[config.mk]
export PLATFORM = ihp-sg13g2
export DESIGN_NAME = lcd_timing_gen
export DESIGN_NICKNAME = d
export VERILOG_FILES = /design/src/rtl/lcd_timing_gen.sv
export SDC_FILE = /design/constraint.sdc
export NUM_CORES = 1
export LEC_CHECK = 0
export CAP_MARGIN = 0
export CORE_MARGIN = 30
export CORE_UTILIZATION = 50
export CTS_BUF_LIST = sg13g2_buf_2 sg13g2_buf_4 sg13g2_buf_8
export CTS_CLUSTER_DIAMETER = 200
export DETAILED_ROUTE_END_ITERATION = 10
export DONT_BUFFER_PORTS = 1
export GPL_TIMING_DRIVEN = 1
export PLACE_DENSITY = 0.68
export SYNTH_ARGS = -nofsm -noshare
export SYNTH_HDL_FRONTEND = slang
export SYNTH_SLANG_ARGS = --single-unit
export TNS_END_PERCENT = 100
[constraint.sdc]
create_clock -name clk -period 3 [get_ports clk]
set_input_delay 0.15 -clock clk [delete_from_list [all_inputs] [get_ports clk]]
set_output_delay 0.15 -clock clk [all_outputs]
set_load 0.1 [all_outputs]
[src/rtl/lcd_timing_gen.sv]
// Parametrised LVDS panel timing and test-pattern generator, one-cycle registered output.
// Optional macro LCD_TPG_SCROLL_EN: ramp and checker patterns scroll one pixel per frame.
module lcd_timing_gen #(
  parameter int unsigned H_ACTIVE   = 1366,
  parameter int unsigned H_FP       = 30,
  parameter int unsigned H_SYNC     = 114,
  parameter int unsigned H_BP       = 30,
  parameter int unsigned V_ACTIVE   = 768,
  parameter int unsigned V_FP       = 3,
  parameter int unsigned V_SYNC     = 5,
  parameter int unsigned V_BP       = 4,
  parameter bit          SYNC_POL   = 1'b1,
  parameter int unsigned BPC        = 6,
  parameter int unsigned CW         = 12,
  parameter int unsigned RAMP_SHIFT = 4,
  parameter int unsigned CHK_LOG2   = 5
) (
  input  logic               clk,
  input  logic               rst_n,
  input  logic               enable,
  input  logic [2:0]         mode,
  input  logic [3*BPC-1:0]   solid_rgb,
  output logic [3*BPC+2:0]   video_data,
  output logic               de,
  output logic               hsync,
  output logic               vsync,
  output logic [CW-1:0]      pos_x,
  output logic [CW-1:0]      pos_y,
  output logic               frame_start,
  output logic [15:0]        frame_cnt
);

  localparam int unsigned H_TOTAL = H_ACTIVE + H_FP + H_SYNC + H_BP;
  localparam int unsigned V_TOTAL = V_ACTIVE + V_FP + V_SYNC + V_BP;

  localparam logic [CW-1:0] H_LAST = CW'(H_TOTAL - 1);
  localparam logic [CW-1:0] V_LAST = CW'(V_TOTAL - 1);
  localparam logic [CW-1:0] H_ACT  = CW'(H_ACTIVE);
  localparam logic [CW-1:0] V_ACT  = CW'(V_ACTIVE);
  localparam logic [CW-1:0] HS_BEG = CW'(H_ACTIVE + H_FP);
  localparam logic [CW-1:0] HS_END = CW'(H_ACTIVE + H_FP + H_SYNC);
  localparam logic [CW-1:0] VS_BEG = CW'(V_ACTIVE + V_FP);
  localparam logic [CW-1:0] VS_END = CW'(V_ACTIVE + V_FP + V_SYNC);
  localparam logic [CW-1:0] BAR1   = CW'(H_ACTIVE / 4);
  localparam logic [CW-1:0] BAR2   = CW'(2 * (H_ACTIVE / 4));
  localparam logic [CW-1:0] BAR3   = CW'(3 * (H_ACTIVE / 4));

  typedef enum logic [2:0] {
    PAT_BARS   = 3'd0,
    PAT_RAMP   = 3'd1,
    PAT_CHECK  = 3'd2,
    PAT_SOLID  = 3'd3,
    PAT_BLACK4 = 3'd4,
    PAT_BLACK5 = 3'd5,
    PAT_BLACK6 = 3'd6,
    PAT_BLACK7 = 3'd7
  } pat_e;

  logic [CW-1:0]    h_q, h_d, v_q, v_d;
  logic [CW-1:0]    pos_x_q, pos_x_d, pos_y_q, pos_y_d;
  pat_e             mode_q, mode_d, mode_eff;
  logic [15:0]      frame_cnt_q, frame_cnt_d;
  logic             de_q, de_d, hs_q, hs_d, vs_q, vs_d, fs_q, fs_d;
  logic [3*BPC-1:0] rgb_q, rgb_d, pat_rgb;
  logic [CW-1:0]    x_eff;
  logic [BPC-1:0]   grey;
  logic             at_origin, active;

  // Pixel (0,0) already uses the incoming mode so the whole frame is consistent.
  always_comb begin
    at_origin = (h_q == '0) && (v_q == '0);
    mode_eff  = at_origin ? pat_e'(mode) : mode_q;
`ifdef LCD_TPG_SCROLL_EN
    x_eff = h_q + frame_cnt_q[CW-1:0];
`else
    x_eff = h_q;
`endif
    grey    = BPC'(x_eff >> RAMP_SHIFT);
    pat_rgb = '0;
    case (mode_eff)
      PAT_BARS: begin
        if (h_q < BAR1)      pat_rgb = {{BPC{1'b0}}, {BPC{1'b1}}, {BPC{1'b0}}};
        else if (h_q < BAR2) pat_rgb = {{BPC{1'b1}}, {BPC{1'b0}}, {BPC{1'b0}}};
        else if (h_q < BAR3) pat_rgb = {{BPC{1'b0}}, {BPC{1'b0}}, {BPC{1'b1}}};
        else                 pat_rgb = '1;
      end
      PAT_RAMP:  pat_rgb = {grey, grey, grey};
      PAT_CHECK: if (x_eff[CHK_LOG2] ^ v_q[CHK_LOG2]) pat_rgb = '1;
      PAT_SOLID: pat_rgb = solid_rgb;
      default:   pat_rgb = '0;
    endcase
  end

  always_comb begin
    h_d         = h_q;
    v_d         = v_q;
    mode_d      = mode_q;
    frame_cnt_d = frame_cnt_q;
    active      = (h_q < H_ACT) && (v_q < V_ACT);
    de_d        = 1'b0;
    hs_d        = ~SYNC_POL;
    vs_d        = ~SYNC_POL;
    fs_d        = 1'b0;
    rgb_d       = '0;
    pos_x_d     = '0;
    pos_y_d     = '0;
    if (enable) begin
      if (at_origin) mode_d = mode_eff;
      if (h_q == H_LAST) begin
        h_d = '0;
        if (v_q == V_LAST) begin
          v_d         = '0;
          frame_cnt_d = frame_cnt_q + 16'd1;
        end else begin
          v_d = v_q + CW'(1);
        end
      end else begin
        h_d = h_q + CW'(1);
      end
      de_d    = active;
      hs_d    = ((h_q >= HS_BEG) && (h_q < HS_END)) ? SYNC_POL : ~SYNC_POL;
      vs_d    = ((v_q >= VS_BEG) && (v_q < VS_END)) ? SYNC_POL : ~SYNC_POL;
      fs_d    = at_origin;
      rgb_d   = active ? pat_rgb : '0;
      pos_x_d = h_q;
      pos_y_d = v_q;
    end else begin
      h_d = '0;
      v_d = '0;
    end
  end

  always_ff @(posedge clk or negedge rst_n) begin
    if (!rst_n) begin
      h_q         <= '0;
      v_q         <= '0;
      mode_q      <= PAT_BARS;
      frame_cnt_q <= '0;
      de_q        <= 1'b0;
      hs_q        <= ~SYNC_POL;
      vs_q        <= ~SYNC_POL;
      fs_q        <= 1'b0;
      rgb_q       <= '0;
      pos_x_q     <= '0;
      pos_y_q     <= '0;
    end else begin
      h_q         <= h_d;
      v_q         <= v_d;
      mode_q      <= mode_d;
      frame_cnt_q <= frame_cnt_d;
      de_q        <= de_d;
      hs_q        <= hs_d;
      vs_q        <= vs_d;
      fs_q        <= fs_d;
      rgb_q       <= rgb_d;
      pos_x_q     <= pos_x_d;
      pos_y_q     <= pos_y_d;
    end
  end

  assign video_data  = {hs_q, vs_q, de_q, rgb_q};
  assign de          = de_q;
  assign hsync       = hs_q;
  assign vsync       = vs_q;
  assign pos_x       = pos_x_q;
  assign pos_y       = pos_y_q;
  assign frame_start = fs_q;
  assign frame_cnt   = frame_cnt_q;

endmodule

# Word level (Yosys, flattened, before mapping)
# Index checks and enable logic that the tools add are counted.
[totals] ff_bits=89 inputBits=24 output_inout_bits=65 word_cells=60
[classes] add_sub_neg=3 n_lt_le_gt_ge=9 n_eq_ne=6 n_mux=21 bitwise_logic=1 n_reduce_logical=9
[op_table] op="$mux 18" n=6
[op_table] op="$mux 12" n=7
[op_table] op="$pmux 18 s4" n=1
[op_table] op="$lt 12x10->1 const B" n=4
[op_table] op="$add 12x1->12 const B" n=2
[op_table] op="$logic_not 12->1" n=2
[op_table] op="$lt 12x11->1 const B" n=2
[op_table] op="$add 16x1->16 const B" n=1
[op_table] op="$eq 12x10->1 const B" n=1
[op_table] op="$eq 12x11->1 const B" n=1
[op_table] op="$ge 12x10->1 const B" n=1
[op_table] op="$ge 12x11->1 const B" n=1
[op_table] op="$lt 12x9->1 const B" n=1
[op_table] op="$eq 3x2->1 const B" n=2
[op_table] op="$mux 1" n=6
[op_table] op="$logic_and 1x1->1" n=4
[op_table] op="$eq 3x1->1 const B" n=1
[op_table] op="$logic_not 3->1" n=1
[op_table] op="$mux 3" n=1
[op_table] op="$reduce_and 3->1" n=1
[op_table] op="$ne 2x1->1 const B" n=1
[op_table] op="$reduce_and 2->1" n=1
[op_table] op="$xor 1x1->1" n=1

# Longest topological paths before layout
[depth] word_depth=7 mapped_depth=9

# Worst setup path before layout
# OpenSTA, ideal clock, no wires.
[synth_path] kind="register to register" from="register frame_cnt_q[0], in the netlist frame_cnt[0]" to="register frame_cnt_q[15], in the netlist frame_cnt[15]" arrival_ps=1463 path_slack_ps=1400 path_stages_with_launch=7 path_buffers=0 period_less_slack_ps=1600 cell_sequence="dfrbpq_1 -> nand3_1 -> nor3_1 -> and3_1 -> and4_2 -> nand4_1 -> xnor2_1"
[synth_via] elab_chain_cells=1
[synth_lines] element="from (decl)" line="62" rtl="logic [15:0] frame_cnt_q, frame_cnt_d;"
[synth_lines] element="from (signal assigned)" line="150" rtl="frame_cnt_q <= frame_cnt_d;"
[synth_lines] element="$add 16x1->16" line="113" rtl="frame_cnt_d = frame_cnt_q + 16'd1;"
# No other way between the ends.
# A chain may end at the register's enable or synchronous reset.

# Worst setup path in the final report
[layout_path] from="register frame_cnt_q[0], in the netlist frame_cnt[0]" to="register frame_cnt_q[10], in the netlist frame_cnt[10]"
# The elaborated chain is that of the path after synthesis.

==> results.yml <==
run_status:
  outcome: "finished, violations left"
  violations: "fanout limit"
power_and_ir_drop:
  seqPwrFrac_pct: 67.9
  leakage_nw: 420
  peakVddDrop_mv: 5.28
  powerDensity_nw_per_um2: 315
  intPower_w: 0.00211
  switching_share_pct: 17.9
  switching_power_w: 0.000459
  power_frac_comb_pct: 4.6
  pwr-share-clk_pct: 27.4
worst_setup_path:
  r2r_start: "frame_cnt[0]"
  crit_chain: "nand3_1 -> nor3_1 -> and3_1 -> and3_1 -> nand4_1 -> xnor2_1"
  cp_common_cell: "and3_1"
  reg2reg_depth: 6
  startpoint_type: "register"
  crit_required_ns: 3.20
  critical_path_class: "register to register"
  critPathCaptureType: "register"
  slowest_stage: "dfrbpq_1"
  slowest_delay_ns: 0.51
  critPathArrivalTime_ns: 1.97
  path_max_fanout: 6
  rr_endpoint: "frame_cnt[10]"
  r2r_slack_ns: 1.23
sta:
  relSlewSlack_pct: 66.8
  tns_ns: 0
  max_freq_mhz: 566
  layout_min_cycle_time_ns: 1.77
  fin_skew_ns: 0.00548
  drv_slew: 0
  tightest_slew_ns: 0.831
  fanout_violations: 1
  hold_viol_final: 0
  period_share_pct: 58.9
  rsz0062_at_grt: "no"
  finalSetupViolCount: 0
global_route:
  grtUsageTotal_pct: 5.81
  overflow: 0
  grt_pass1_wl_mm: 21.4
  grt_pass1_vias: 2916
  grt_start_max_net_pins: 54
  antenna_found_initial: 0
synth:
  synth_seq_area_share_pct: 59.7
  syn-cell-area_sq_um: 7300
  synth_top_cell_by_area: "dfrbpq_1"
  synthFlopType: "dfrbpq_1"
  synth.distinct_cells: 31
  synth_top_area_share_pct: 59.7
  synth_most_common_cell: "dfrbpq_1"
  avgSynthCellArea_sq_um: 19.1
  post_synth_main_area_contributors: "dfrbpq_1, a21oi_1, xnor2_1, nor2_1, and2_1"
  ys_ff_latch: 89
  synth_nets: 406
  syn_inst: 382
  synth_commonest_cells: "dfrbpq_1, a21oi_1, nor2_1"
  yosysWarnings: 1
route:
  vias: 2923
  wl_mm: 15.0
  avgRoutedWirePerCell_um: 34.0
  vias_per_cell: 6.63
  first_iter_violations: 107
  antenna_left: 0
  drc: 0
  first_pass_iters: 4
cts:
  cts_buffer_depth: 2
  h-tree-depth: 4
  cts_hold_buffers: 26
  cts_root_buf: "buf_4"
  clock-sinks: 89
  path_clk_slew_ns: 0.04
  cts_tree: "done"
  cts.repair.resized: 0
  clkLatencyLatePin_ns: 0.33
  postCtsSetupBuffers: 0
  cts_buffers: 17
min_path:
  holdCritPathClass: "primary input to register"
  whs_path_depth: 4
  holdPathEnd: "frame_cnt[4]"
  min_from: "enable"
floorplan:
  die-area_sq_um: 32700
  chipWidth_um: 181
  fp.dieH_um: 181
  fp.coreArea_sq_um: 14100
  start_util_pct: 51.7
  num_io_pins: 89
  num_tap_cells: 0
  rows: 31
placed_design:
  dpl-instance-area_sq_um: 7180
  io_buffers: 0
  dp_hpwl_mm: 9.94
  place.gp.congestion: 0.537
layout:
  fin_area_sq_um: 8150
  areaGrowthSynthToFinish_pct: 11.7
  layout.nets: 460
  drive_gt1_share_pct: 5.90
  n_antenna_cell: 0
run:
  cap_violations: 0
## layout by cell type (no fill, tap or decap), drive strengths merged, types with 6 or more instances in the layout
master       Yosys  final
a21oi           48     48
dfrbpq          89     89
dlygate4sd3      0     26
xor2            10     10
nand3           11     11
and3             6      6
xnor2           27     27
nand4           12     12
buf             22     48
and2            24     24
inv             12     19
nand2           20     20
nor4             9      9
nor3            13     13
o21ai           11     11
nor2            42     42
## layer usage
layer	GRT usage, %	routed length (um)	share of wire, %
Metal2	15.1	7880	53
Metal3	8.72	6600	44
Metal5	0	2	0.013
Metal4	0.120	510	3.4
## through the flow
step | hold WS [ns] | total power, W | utilization [%] | setup WS [ns] | cells
after global placement | 0.255 | 0.00183 | 50.9 | 1.29 | 375
after global routing | 0.0501 | 0.00264 | 57.8 | 1.12 | 441
after detailed placement | 0.257 | 0.00183 | 50.9 | 1.24 | 375
after floorplan | 0.246 | 0.00182 | - | 1.40 | 382
final | 0.0503 | 0.00257 | 57.8 | 1.23 | 441
after CTS | 0.0384 | 0.00258 | 56.9 | 1.24 | 425
## power by group through the flow
stage / clock, W / combinational, W / sequential (W)
3_3_place_gp: 0 / 0.0000695 / 0.00176
3_5_place_dp: 0 / 0.0000710 / 0.00176
4_1_cts: 0.000718 / 0.000112 / 0.00175
2_1_floorplan: 0 / 0.0000661 / 0.00175
6_report: 0.000705 / 0.000119 / 0.00174
5_1_grt: 0.000763 / 0.000131 / 0.00175
## critical path: cells and delay by family (launching register included)
| family | cells | cell delay [ns] |
|---|---|---|
| AND/OR/NAND/NOR | 5 | 0.99 |
| flip-flops | 1 | 0.51 |
| XOR/XNOR | 1 | 0.14 |
## cell type report
| type | count | area, sq um |
|---|---|---|
| fill | 725 | 5960 |
| sequential | 89 | 4360 |
| multi-input combinational | 259 | 2650 |
| timing repair buffer | 57 | 650 |
| clock buffer | 17 | 392 |
| inverter | 12 | 65.3 |
| clock inverter | 7 | 38.1 |
## sequential cells by signal, summed over array words and instances (netlist names)
| register | count |
|---|---|
| pos_y | 12 |
| rgb_q | 18 |
| mode_q | 3 |
| de | 1 |
| frame_start | 1 |
| pos_x | 12 |
| hsync | 1 |
| v_q | 12 |
| h_q | 12 |
| frame_cnt | 16 |
| vsync | 1 |
## how the worst max path moves through the flow
stage	cells past startpoint	from	to
after floorplan	6	frame_cnt[0]	frame_cnt[15]
after global placement	6	frame_cnt[0]	frame_cnt[15]
after detailed placement	6	frame_cnt[0]	frame_cnt[15]
after CTS	6	frame_cnt[0]	frame_cnt[15]
after global routing	6	frame_cnt[0]	frame_cnt[10]
final	6	frame_cnt[0]	frame_cnt[10]
## cell families (layout without fill, tap and decap cells)
| kind of cell | after synthesis | in the layout | synth area share [%] |
|---|---|---|---|
| mux | 5 | 5 | 1.24 |
| xor+xnor | 37 | 37 | 7.36 |
| flops | 89 | 89 | 59.7 |
| simple gates | 155 | 155 | 19.8 |
| buf+inv | 34 | 93 | 3.98 |
| compound gates | 62 | 62 | 7.85 |
(Power assumes the default switching activity.)
